--- config.mk ---
export PLATFORM = ihp-sg13g2
export DESIGN_NAME = stage_sequencer
export DESIGN_NICKNAME = d
export VERILOG_FILES = /design/src/rtl/stage_seq_pkg.sv /design/src/rtl/seq_dwell_counter.sv /design/src/rtl/stage_sequencer.sv
export SDC_FILE = /design/constraint.sdc
export NUM_CORES = 1
export LEC_CHECK = 0
export BUFFER_PORTS_ARGS = -buffer_cell sg13g2_buf_2
export CORE_MARGIN = 22
export CORE_UTILIZATION = 52
export DETAILED_ROUTE_END_ITERATION = 8
export GPL_ROUTABILITY_DRIVEN = 0
export PLACE_DENSITY = 0.91
export SETUP_SLACK_MARGIN = 0.5
export SYNTH_ARGS = -nofsm -noshare
export SYNTH_HDL_FRONTEND = slang
export SYNTH_SLANG_ARGS = --single-unit
--- constraint.sdc ---
create_clock -name clk -period 1.8 [get_ports clk]
set_clock_uncertainty 0.05 [all_clocks]
set_input_delay 0.36 -clock clk [delete_from_list [all_inputs] [get_ports clk]]
set_output_delay 0.36 -clock clk [all_outputs]
set_load 0.05 [all_outputs]
--- src/rtl/stage_seq_pkg.sv ---
// Shared types and constants for the processor stage sequencer.
// Latency: none (declarations only).
// Backpressure: none (declarations only).
package stage_seq_pkg;

    typedef enum logic [1:0] {
        IDLE  = 2'd0,
        RUN   = 2'd1,
        PAUSE = 2'd2,
        HALT  = 2'd3
    } seq_state_t;

    // Default stage order of the classic five-step instruction cycle
    localparam int STG_PC  = 0;
    localparam int STG_MEM = 1;
    localparam int STG_DEC = 2;
    localparam int STG_REG = 3;
    localparam int STG_ALU = 4;

    // Index width for n items, never narrower than one bit
    function automatic int idx_w(input int n);
        return (n > 1) ? $clog2(n) : 1;
    endfunction

endpackage

--- src/rtl/seq_dwell_counter.sv ---
// Per-stage dwell up-counter; raises tc on its final count and saturates there.
// Latency: count updates one cycle after clr/hold; tc is combinational from the count.
// Backpressure: hold freezes the count; clr dominates hold.
module seq_dwell_counter
    import stage_seq_pkg::*;
#(
    parameter int MAX = 1
) (
    input  logic clk,
    input  logic arst_n,
    input  logic clr,
    input  logic hold,
    output logic tc
);

    localparam int W = idx_w(MAX);

    logic [W-1:0] count;

    assign tc = (count == W'(MAX - 1));

    // Count up to the terminal value and stay there until cleared
    always_ff @(posedge clk or negedge arst_n) begin
        if (!arst_n) begin
            count <= '0;
        end else if (clr) begin
            count <= '0;
        end else if (!hold && !tc) begin
            count <= count + W'(1);
        end
    end

endmodule

--- src/rtl/stage_sequencer.sv ---
// One-hot stage-enable sequencer with dwell, memory wait, stall, flush, single-step and halt.
// Latency: N_STAGES*STAGE_CYCLES cycles per instruction, all outputs registered.
// Backpressure: I_mem_ready low (at MEM_IDX final dwell) or I_stall high each add one cycle.
module stage_sequencer
    import stage_seq_pkg::*;
#(
    parameter int N_STAGES     = 5,
    parameter int MEM_IDX      = STG_MEM,
    parameter int STAGE_CYCLES = 1,
    parameter int CNT_W        = 16
) (
    input  logic                         clk,
    input  logic                         I_reset,
    input  logic                         I_start,
    input  logic                         I_mem_ready,
    input  logic                         I_stall,
    input  logic                         I_flush,
    input  logic                         I_step_mode,
    input  logic                         I_step,
    input  logic                         I_halt,
    output logic [N_STAGES-1:0]          O_en,
    output logic [idx_w(N_STAGES)-1:0]   O_stage,
    output logic                         O_mem_req,
    output logic                         O_instr_done,
    output logic [CNT_W-1:0]             O_retired,
    output logic                         O_busy,
    output logic                         O_halted
);

    localparam int                SW       = idx_w(N_STAGES);
    localparam logic [SW-1:0]     MEM_STG  = SW'(MEM_IDX);
    localparam logic [SW-1:0]     LAST_STG = SW'(N_STAGES - 1);
    localparam logic [N_STAGES-1:0] EN_ONE = {{(N_STAGES-1){1'b0}}, 1'b1};

    seq_state_t    state;
    seq_state_t    state_nxt;
    logic [SW-1:0] stage_nxt;
    logic          halt_q;
    logic          halt_pend;
    logic          dwell_tc;
    logic          dwell_clr;
    logic          advance_ok;
    logic          boundary;

    // Stage register doubles as the O_stage output
    seq_dwell_counter #(
        .MAX (STAGE_CYCLES)
    ) u_dwell (
        .clk    (clk),
        .arst_n (I_reset),
        .clr    (dwell_clr),
        .hold   (I_stall),
        .tc     (dwell_tc)
    );

    // Dwell done and, on the memory stage, memory has answered
    assign advance_ok = dwell_tc && !((O_stage == MEM_STG) && !I_mem_ready);
    // A halt raised on the boundary cycle itself is honoured immediately
    assign halt_pend  = halt_q || I_halt;
    // Dwell restarts on every new stage and stays at zero outside RUN
    assign dwell_clr  = (state != RUN) || I_flush || (!I_stall && advance_ok);

    // Next state / next stage decode: flush beats stall beats advance
    always_comb begin
        state_nxt = state;
        stage_nxt = O_stage;
        boundary  = 1'b0;
        case (state)
            IDLE: begin
                if (I_start) begin
                    state_nxt = RUN;
                    stage_nxt = '0;
                end
            end
            RUN: begin
                if (I_flush) begin
                    stage_nxt = '0;
                end else if (I_stall) begin
                    stage_nxt = O_stage;
                end else if (advance_ok) begin
                    if (O_stage == LAST_STG) begin
                        boundary  = 1'b1;
                        stage_nxt = '0;
                        if (halt_pend) begin
                            state_nxt = HALT;
                        end else if (I_step_mode) begin
                            state_nxt = PAUSE;
                        end
                    end else begin
                        stage_nxt = O_stage + SW'(1);
                    end
                end
            end
            PAUSE: begin
                if (halt_pend) begin
                    state_nxt = HALT;
                end else if (I_step) begin
                    state_nxt = RUN;
                    stage_nxt = '0;
                end
            end
            HALT: begin
                state_nxt = HALT;
            end
            default: begin
                state_nxt = IDLE;
                stage_nxt = '0;
            end
        endcase
    end

    // FSM state, sticky halt latch and registered outputs derived from the next state
    always_ff @(posedge clk or negedge I_reset) begin
        if (!I_reset) begin
            state        <= IDLE;
            halt_q       <= 1'b0;
            O_stage      <= '0;
            O_en         <= '0;
            O_mem_req    <= 1'b0;
            O_instr_done <= 1'b0;
            O_retired    <= '0;
            O_busy       <= 1'b0;
            O_halted     <= 1'b0;
        end else begin
            state        <= state_nxt;
            O_stage      <= stage_nxt;
            if ((state != IDLE) && I_halt) begin
                halt_q <= 1'b1;
            end
            O_en         <= (state_nxt == RUN) ? (EN_ONE << stage_nxt) : '0;
            O_mem_req    <= (state_nxt == RUN) && (stage_nxt == MEM_STG);
            O_instr_done <= boundary;
            if (boundary) begin
                O_retired <= O_retired + CNT_W'(1);
            end
            O_busy       <= (state_nxt == RUN);
            O_halted     <= (state_nxt == HALT);
        end
    end

endmodule

==> results.py, run 1 <==
metrics = {
    "run_status": {
        "status": "completed",
    },
    "setup_path": {
        "slowest_stage": "dfrbpq_2",
        "cp-end-kind": "register",
        "worst-setup-path-type": "reg2reg",
        "required_ns": 1.87,
        "arrival_ns": 1.34,
        "path_max_fanout": 8,
        "slowest_delay_ns": 0.23,
        "start_kind": "register",
        "r2r_slack_ns": 0.53,
        "path_cells": "or3_1 -> or3_2 -> nor3_1 -> nand3_1 -> xnor2_1",
        "ff2ff_path_depth": 5,
    },
    "routing": {
        "vias_per_cell": 5.98,
        "drt-metal2-wl_mm": 2.81,
        "first_pass_iters": 4,
        "vias": 1143,
        "drc": 0,
        "dr_wl_metal4_um": 151,
        "ant_nets": 0,
        "wire_per_inst_um": 26.4,
        "wl_metal3_mm": 2.07,
        "wl_mm": 5.03,
        "drtIter0Drc": 97,
    },
    "timing": {
        "slew_viol_final": 0,
        "period_minus_slack_ns": 1.27,
        "finalSetupViolations": 0,
        "drv_fanout": 0,
        "setup_slack_ns": 0.530,
        "rsz0062_at_grt": "yes",
        "min_period_over_period_pct": 70.6,
        "tns_ns": 0,
        "tightest_slew_ns": 0.242,
        "relSlewSlack_pct": 90.3,
        "fmax_mhz": 787,
        "finalHoldViolations": 0,
    },
    "finish": {
        "fin_util_pct": 65.1,
        "fin_nets": 195,
        "diodes": 0,
        "nFillCells": 235,
        "fin_area_sq_um": 3060,
        "drive_above_1_share_pct": 29.3,
        "regArea_sq_um": 1520,
        "area_growth_pct": 22.2,
        "multi_input_area_sq_um": 947,
    },
    "die": {
        "rows": 18,
        "die-width_um": 113,
        "die_area_sq_um": 12900,
        "pin_count": 37,
        "core_sq_um": 4700,
        "start_util_pct": 53.3,
        "nWellTaps": 0,
        "die_h_um": 113,
    },
    "clocking": {
        "cts_buffers": 9,
        "cts-htree-levels": 3,
        "cts_sinks": 31,
        "worstSkewPairLatency_ns": 0.24,
        "cts.repair.resized": 0,
        "clock_path_buffers": 2,
        "postCtsHoldBufs": 0,
        "tritoncts": "done",
        "cts-root-buf": "buf_2",
        "path_clk_slew_ns": 0.06,
    },
    "place": {
        "place_area_sq_um": 2870,
        "numPortBuffers": 36,
        "dp_hpwl_mm": 3.86,
        "place_ws_ns": 0.270,
    },
    "global_route": {
        "antenna_found_initial": 0,
        "grt_max_degree": 9,
        "grt_pass1_wl_mm": 7.67,
        "gr-usage-all-layers_pct": 5.85,
        "first_global_vias": 1142,
        "grt_overflow": 0,
    },
    "yosys": {
        "synth.mux.area_fraction_pct": 0,
        "synth_cells": 127,
        "ys_seq_elements": 31,
        "yosysTopAreaCellShare_pct": 60.6,
        "netlist_top_cells_area": "dfrbpq_1, xnor2_1, nand3_1, o21ai_1, xor2_1",
        "synth_compound_area_share_pct": 5.58,
        "syn_area_per_cell_sq_um": 19.7,
        "synth_area_sq_um": 2510,
        "seq_area_frac_synth_pct": 60.6,
        "yosys.area_share.simple_pct": 23.0,
        "yosysTopAreaCell": "dfrbpq_1",
        "synth_comb_area_leader": "simple AND/OR/NAND/NOR gates",
        "syn-num-nets": 136,
        "synth_xor_area_share_pct": 9.27,
        "yosysUniqueCellTypes": 25,
        "ys.warnings.count": 1,
    },
    "power": {
        "power_uw": 1380,
        "p_per_area_nw_per_um2": 449,
        "peakVddDrop_mv": 1.78,
        "power_leakage_uw": 0.119,
    },
    "flow_run": {
        "drv_cap": 0,
    },
    "min_path": {
        "hold_depth": 2,
        "min_path_type": "in2reg",
    },
}
[cells in the mapped netlist]
cell type,count
nand3_1,12
nor2b_1,2
dfrbpq_1,31
xnor2_1,12
nor4_2,2
nand2b_1,6
nor3_1,6
inv_1,6
and2_1,4
or3_2,1
nand2_1,7
and4_1,1
or2_1,3
a21oi_1,3
o21ai_1,8
buf_1,1
nand4_1,3
nor4_1,1
a21o_1,2
xor2_1,4
or3_1,1
and3_1,3
nand2b_2,1
nor2_1,6
a221oi_1,1
[sequential cells by signal, summed over array words and instances, names as in the netlist]
signal / cells
O_en: 5
state: 2
O_retired: 16
O_halted: 1
O_stage: 3
O_instr_done: 1
O_busy: 1
u_dwell.count: 1
halt_q: 1
[cell type report]
cell class | count | share of cell area, %
multi-input cells | 89 | 30.9
repair buffers | 49 | 14.0
clock inverters | 1 | 0.178
clock buffers | 15 | 4.09
inverters | 6 | 1.07
flip-flops and latches | 31 | 49.8
[timing repair]
item                                    in CTS  in global routing
pin swaps                                    1                  4
endpoints found under the setup margin       3                 12
endpoints found under the hold margin        0                  0
setup buffers                                2                  6
[worst max-delay path: cells and delay by family (launching register included)]
kind          cells  cell delay, ns
simple gates      4            0.76
flops             1            0.23
xor+xnor          1            0.12
[power by group]
| group | internal [uW] | total (uW) | switching (uW) |
|---|---|---|---|
| sequential | 944 | 960 | 15.6 |
| combinational | 36.2 | 115 | 79.1 |
| clock | 137 | 301 | 164 |
| total | 1120 | 1380 | 259 |
[cell usage in the layout, fill, tap and decap left out, types with 4 or more instances in the layout]
master	Yosys	layout
buf_1	1	15
o21ai_1	8	8
xnor2_1	12	12
inv_1	6	7
nand2b_1	6	6
nor2_1	6	6
nand2_1	7	7
dfrbpq_1	31	28
buf_2	0	49
nor3_1	6	6
xor2_1	4	4
nand3_1	12	12
and2_1	4	4
[metrics by stage]
| stage | hold WS, ns | cells |
|---|---|---|
| after floorplan | 0.221 | 127 |
| after global placement | 0.223 | 167 |
| after detailed placement | 0.233 | 167 |
| after CTS | 0.223 | 185 |
| after global routing | 0.212 | 191 |
| final | 0.236 | 191 |
[path summary, 6_finish.rpt]
path                          startpoint            end
setup / recovery              O_stage[0]   O_retired[8]
hold reg to reg            O_retired[12]  O_retired[12]
max in group asynchronous        I_reset  O_retired[14]
hold / removal                   I_stall  u_dwell.count
setup reg to reg              O_stage[0]   O_retired[8]
min in group asynchronous        I_reset        O_en[2]
[metal layers]
metal | GRT usage, % | vias up | part of all wire [%]
Metal2 | 16.2 | 528 | 56
Metal3 | 8.13 | 32 | 41
Metal1 | - | 583 | -
Metal4 | 0.192 | 0 | 3.0
Metal5 | 0 | - | 0
[cells by family after synthesis]
| logic type | after synthesis |
|---|---|
| AOI/OAI and AO/OA | 14 |
| xor gates and xnor gates | 16 |
| buffers and inverters | 7 |
| and+or+nand+nor | 59 |
| DFF | 31 |
Power figures use the tool's default switching activity.
==> inputs of run 2 (changes only) <==
- ABC_AREA: not set -> 1
- CORE_UTILIZATION: 52 -> 53
- PLACE_DENSITY: 0.91 -> 0.92
- clock period: 1.8 -> 1.32 ns (I/O delays scaled with it)
==> run 2 against run 1 <==
  * The flow now finishes with violations (setup timing)
  * Core utilization grew 24 points
  * Critical path depth is 4 higher
  * Flip-flop and latch count unchanged
  * Synthesized cell count is 12% higher
  * Routed wire length is 63% higher
==> results.py, run 2 <==
metrics = {
    "yosys": {
        "synth_xor_area_share_pct": 7.42,
        "yosysUniqueCellTypes": 23,
        "netlist_top_cells_area": "dfrbpq_1, xnor2_1, inv_1, nor2b_1, nor2_1",
        "yosys.area_share.simple_pct": 22.3,
        "ys.warnings.count": 1,
        "synth.mux.area_fraction_pct": 0,
        "synth_cells": 142,
        "ys_seq_elements": 31,
        "synth_common_cells": "dfrbpq_1, inv_1, nor2_1, xnor2_1, nand2_1",
        "syn-num-nets": 151,
        "syn_area_per_cell_sq_um": 17.9,
        "yosysTopAreaCellShare_pct": 59.7,
        "synth_area_sq_um": 2540,
        "synth_compound_area_share_pct": 4.85,
        "yosys.cell_count.top_type": "dfrbpq_1",
        "yosysTopAreaCell": "dfrbpq_1",
        "seq_area_frac_synth_pct": 59.7,
        "synth_comb_area_leader": "simple AND/OR/NAND/NOR gates",
        "synth-main-ff-cell": "dfrbpq_1",
    },
    "die": {
        "die_h_um": 113,
        "pin_count": 37,
        "die_area_sq_um": 12800,
        "nWellTaps": 0,
        "rows": 18,
        "die-width_um": 113,
        "start_util_pct": 54.1,
        "core_sq_um": 4700,
    },
    "finish": {
        "mostFrequentLayoutCells": "buf_1, buf_8, dfrbpq_2, buf_2, inv_1",
        "layout_commonest_cell": "buf_1",
        "largest_reg_flops": 16,
        "nFillCells": 116,
        "regArea_sq_um": 1570,
        "multi_input_area_sq_um": 976,
        "drive_above_1_share_pct": 50.6,
        "fin_nets": 256,
        "top_regs": "O_retired (16), O_en (5), O_stage (3)",
        "fin_util_pct": 89.6,
        "fin_area_sq_um": 4210,
        "area_growth_pct": 65.6,
        "regMostFlops": "O_retired",
        "diodes": 0,
    },
    "timing": {
        "rsz0062_at_grt": "yes",
        "setup_slack_ns": -0.236,
        "tightest_slew_ns": 0.260,
        "finalHoldViolations": 0,
        "finalSetupViolations": 5,
        "drv_fanout": 0,
        "period_minus_slack_ns": 1.56,
        "tns_ns": -1.04,
        "relSlewSlack_pct": 89.6,
        "min_period_over_period_pct": 118,
        "slew_viol_final": 0,
        "fmax_mhz": 643,
    },
    "setup_path": {
        "worst-setup-path-type": "reg2reg",
        "start_kind": "register",
        "critical_path_depth": 9,
        "cp-end-kind": "register",
        "ff2ff_path_depth": 9,
        "slowest_delay_ns": 0.25,
        "path_buf_inv": 3,
        "critPathTopFamily": "simple AND/OR/NAND/NOR gates",
        "required_ns": 1.40,
        "path_cells": "nand3_1 -> nor3_2 -> nand4_1 -> nor3_2 -> buf_1 -> buf_1 -> buf_2 -> nand3_1 -> xnor2_1",
        "slowest_stage": "nand4_1",
        "path_max_fanout": 2,
        "arrival_ns": 1.63,
    },
    "routing": {
        "ant_nets": 0,
        "wire_per_inst_um": 32.7,
        "wl_mm": 8.21,
        "vias_per_cell": 6.20,
        "drc": 0,
        "first_pass_iters": 4,
        "vias": 1556,
        "drtIter0Drc": 232,
    },
    "clocking": {
        "cts_sinks": 31,
        "cts_buffers": 9,
        "cts-htree-levels": 3,
        "tritoncts": "done",
        "cts-root-buf": "buf_2",
        "path_clk_slew_ns": 0.07,
        "clock_path_buffers": 2,
        "worstSkewPairLatency_ns": 0.24,
    },
    "power": {
        "peakVddDrop_mv": 6.93,
        "power_leakage_uw": 0.0858,
        "p_per_area_nw_per_um2": 406,
    },
    "flow_run": {
        "drv_cap": 0,
    },
    "global_route": {
        "grt_overflow": 0,
        "antenna_found_initial": 0,
        "gr-usage-all-layers_pct": 7.44,
        "grt_max_degree": 9,
        "grt_pass1_wl_mm": 9.89,
        "first_global_vias": 1367,
    },
    "place": {
        "place_ws_ns": -0.0283,
        "numPortBuffers": 36,
        "dp_hpwl_mm": 3.97,
        "place_area_sq_um": 2990,
    },
    "min_path": {
        "hold_depth": 2,
        "min_path_type": "in2reg",
    },
    "run_status": {
        "failed_checks": "setup timing",
        "status": "complete, but fails checks",
    },
}
-- run 2: routing by layer --
metal / track usage (%) / up-vias / routed length (um)
Metal5: 0 / - / 1
Metal2: 21.7 / 737 / 4380
Metal1: - / 689 / -
Metal4: 0.888 / 2 / 984
Metal3: 9.04 / 128 / 2840
-- run 2: path summary, 6_finish.rpt --
kind,from,endpoint,slack [ns]
setup / recovery,O_retired[0],O_retired[12],-0.24
hold / removal,I_stall,u_dwell.count,0.15
setup reg to reg,O_retired[0],O_retired[12],-0.24
hold reg to reg,O_retired[3],O_retired[3],0.26
max in group asynchronous,I_reset,O_stage[2],0.67
min in group asynchronous,I_reset,O_en[0],0.21
-- run 2: area by class of cell --
cell class              count  area share, %
inverters                  21           3.36
multi-input cells          88           23.2
repair buffers             96           33.3
clock buffers              14           2.80
flip-flops and latches     31           37.2
clock inverters             1          0.129
-- run 2: kinds of logic (layout without fill, tap and decap cells) --
logic type             Yosys count  after routing
AO/OA/AOI/OAI                   13             13
XOR/XNOR                        13             13
buffers and inverters           23            132
flip-flops                      31             31
AND/OR/NAND/NOR                 62             62
-- run 2: what timing repair did --
| action | CTS | global route |
|---|---|---|
| gates resized for setup | 95 | 30 |
| hold buffers | 0 | 0 |
| pin swaps | 11 | 20 |
| endpoints found under the setup margin | 57 | 57 |
| setup buffers | 23 | 24 |
-- run 2: worst reg2reg max path, stage delays in order, from the launching register on --
cell and delay (ns):
dfrbpq_2 0.20, nand3_1 0.14, nor3_2 0.13, nand4_1 0.25, nor3_2 0.15, buf_1 0.12
buf_1 0.08, buf_2 0.09, nand3_1 0.10, xnor2_1 0.12
-- run 2: power breakdown --
part           total, uW  internal, uW  switching (uW)
Sequential          1230          1230            1.13
Clock                434           179             255
Combinational       50.6          21.5            29.0
-- run 2: through the flow --
stage / power (uW) / cells / hold WS (ns)
floorplan: 1260 / 142 / 0.229
global placement: 1280 / 189 / 0.233
detailed placement: 1280 / 189 / 0.241
CTS: 1680 / 227 / 0.147
global route: 1750 / 251 / 0.127
finish: 1710 / 251 / 0.148
==> inputs of run 3 (changes only) <==
- CORE_UTILIZATION: 53 -> 45
- PLACE_DENSITY: 0.92 -> 0.81
==> run 3 against run 2 <==
  * The flow still finishes with violations (setup timing)
  * Clock power is 29% higher
  * Combinational power up 4.3%
  * Design area increased by 8.9%
  * Routed wire length is 9.1% lower
  * Critical path depth shrank 1
  * Worst hold slack improved by 0.020 ns
  * Fmax grew 9.2%
  * Sequential power hardly changed
  * First-iteration DRC count fell by 51%
  * Worst setup slack better by 0.13 ns
==> results.py, run 3 (synthesized netlist as in run 2, its figures left out) <==
metrics = {
    "run_status": {
        "status": "complete, but fails checks",
        "failed_checks": "setup timing",
    },
    "global_route": {
        "gr-usage-all-layers_pct": 6.46,
        "antenna_found_initial": 0,
        "first_global_vias": 1401,
        "grt_pass1_wl_mm": 9.87,
        "grt_max_degree": 9,
        "grt_overflow": 0,
    },
    "timing": {
        "relSlewSlack_pct": 90.8,
        "period_minus_slack_ns": 1.43,
        "drv_fanout": 0,
        "fmax_mhz": 702,
        "tns_ns": -0.435,
        "slew_viol_final": 0,
        "min_period_over_period_pct": 108,
        "finalSetupViolations": 7,
        "tightest_slew_ns": 0.232,
        "rsz0062_at_grt": "yes",
        "finalHoldViolations": 0,
        "whs_ns": 0.168,
        "setup_slack_ns": -0.105,
    },
    "routing": {
        "vias": 1523,
        "drc": 0,
        "vias_per_cell": 5.56,
        "drtIter0Drc": 113,
        "drt-metal2-wl_mm": 4.70,
        "wire_per_inst_um": 27.2,
        "dr_wl_metal4_um": 323,
        "wl_metal3_mm": 2.41,
        "ant_nets": 0,
        "first_pass_iters": 4,
        "wl_mm": 7.46,
    },
    "finish": {
        "mostFrequentLayoutCells": "buf_1, buf_8, dfrbpq_2",
        "layout_commonest_cell": "buf_1",
        "regArea_sq_um": 1570,
        "fin_nets": 278,
        "diodes": 0,
        "layout.cells.non_filler": 274,
        "drive_above_1_share_pct": 48.9,
        "nFillCells": 158,
        "area_growth_pct": 80.4,
        "multi_input_area_sq_um": 980,
        "largest_reg_flops": 16,
        "top_regs": "O_retired (16), O_en (5), O_stage (3)",
        "regMostFlops": "O_retired",
    },
    "clocking": {
        "clock_path_buffers": 2,
        "postCtsHoldBufs": 0,
        "tritoncts": "done",
        "path_clk_slew_ns": 0.04,
        "cts_sinks": 31,
        "cts-htree-levels": 3,
        "worstSkewPairLatency_ns": 0.22,
        "cts_buffers": 9,
        "cts-root-buf": "buf_4",
    },
    "place": {
        "numPortBuffers": 36,
        "dp_hpwl_mm": 3.75,
        "dp_cells": 189,
    },
    "setup_path": {
        "worst-setup-path-type": "reg2reg",
        "path_cells": "nand3_1 -> nor3_2 -> nand4_1 -> nor3_2 -> buf_1 -> nand4_1 -> buf_1 -> xnor2_1",
        "required_ns": 1.37,
        "start_kind": "register",
        "slowest_delay_ns": 0.20,
        "arrival_ns": 1.48,
        "path_max_fanout": 3,
        "cp-end-kind": "register",
        "slowest_stage": "dfrbpq_2",
        "r2r_slack_ns": -0.11,
    },
    "die": {
        "core_sq_um": 5380,
        "die_h_um": 119,
        "die-width_um": 119,
        "pin_count": 37,
        "start_util_pct": 47.3,
        "die_area_sq_um": 14200,
        "rows": 19,
        "nWellTaps": 0,
    },
    "power": {
        "power_uw": 1850,
        "power_leakage_uw": 0.110,
        "p_per_area_nw_per_um2": 402,
        "peakVddDrop_mv": 3.52,
    },
    "flow_run": {
        "drv_cap": 0,
    },
    "min_path": {
        "min_path_type": "in2reg",
    },
}
## run 3: area by class of cell
cell class / instances / share of cell area (%)
clock inverter: 1 / 0.119
multi-input combinational: 88 / 21.4
inverter: 21 / 3.04
sequential: 31 / 34.1
timing repair buffer: 118 / 37.6
clock buffer: 15 / 3.80
## run 3: worst paths after layout
kind                                    start            end  cells past startpoint
min in group asynchronous             I_reset  O_retired[11]                      1
worst min-delay path                  I_stall  u_dwell.count                      2
worst max-delay path             O_retired[0]  O_retired[13]                      8
worst max register to register   O_retired[0]  O_retired[13]                      8
worst min register to register  u_dwell.count  u_dwell.count                      1
max in group asynchronous             I_reset        O_en[3]                      2
## run 3: critical path: cells and delay by family, from the launching register on
| kind | cells | cell delay [ns] |
|---|---|---|
| flops | 1 | 0.20 |
| simple gates | 5 | 0.75 |
| buf+inv | 2 | 0.23 |
| xor+xnor | 1 | 0.09 |
## run 3: repair_timing
item | 4_1_cts | 5_1_grt
setup buffers | 44 | 25
endpoints found under the hold margin | 0 | 0
gates resized for setup | 100 | 40
pin swaps | 17 | 22
setup endpoints to repair | 57 | 58
## run 3: power by group
group          total, uW  internal (uW)  switching (uW)
combinational       52.8           25.8            26.9
clock                559            303             256
sequential          1230           1230            1.06
## run 3: per-layer routing
metal / track usage, % / share of wire [%] / vias up
Metal3: 7.69 / 32 / 62
Metal2: 19.8 / 63 / 718
Metal4: 0 / 4.3 / 3
Metal5: 0 / 0.32 / -
Metal1: - / - / 740
## run 3: per-stage QoR
step | worst slack [ns] | utilization [%] | cell area [sq um]
after floorplan | 0.0112 | - | 2600
after global placement | 0.0224 | 55.6 | 2990
after detailed placement | -0.0320 | 55.6 | 2990
after CTS | 0.0536 | 75.9 | 4080
after global routing | -0.195 | 85.3 | 4590
final | -0.105 | 85.3 | 4590
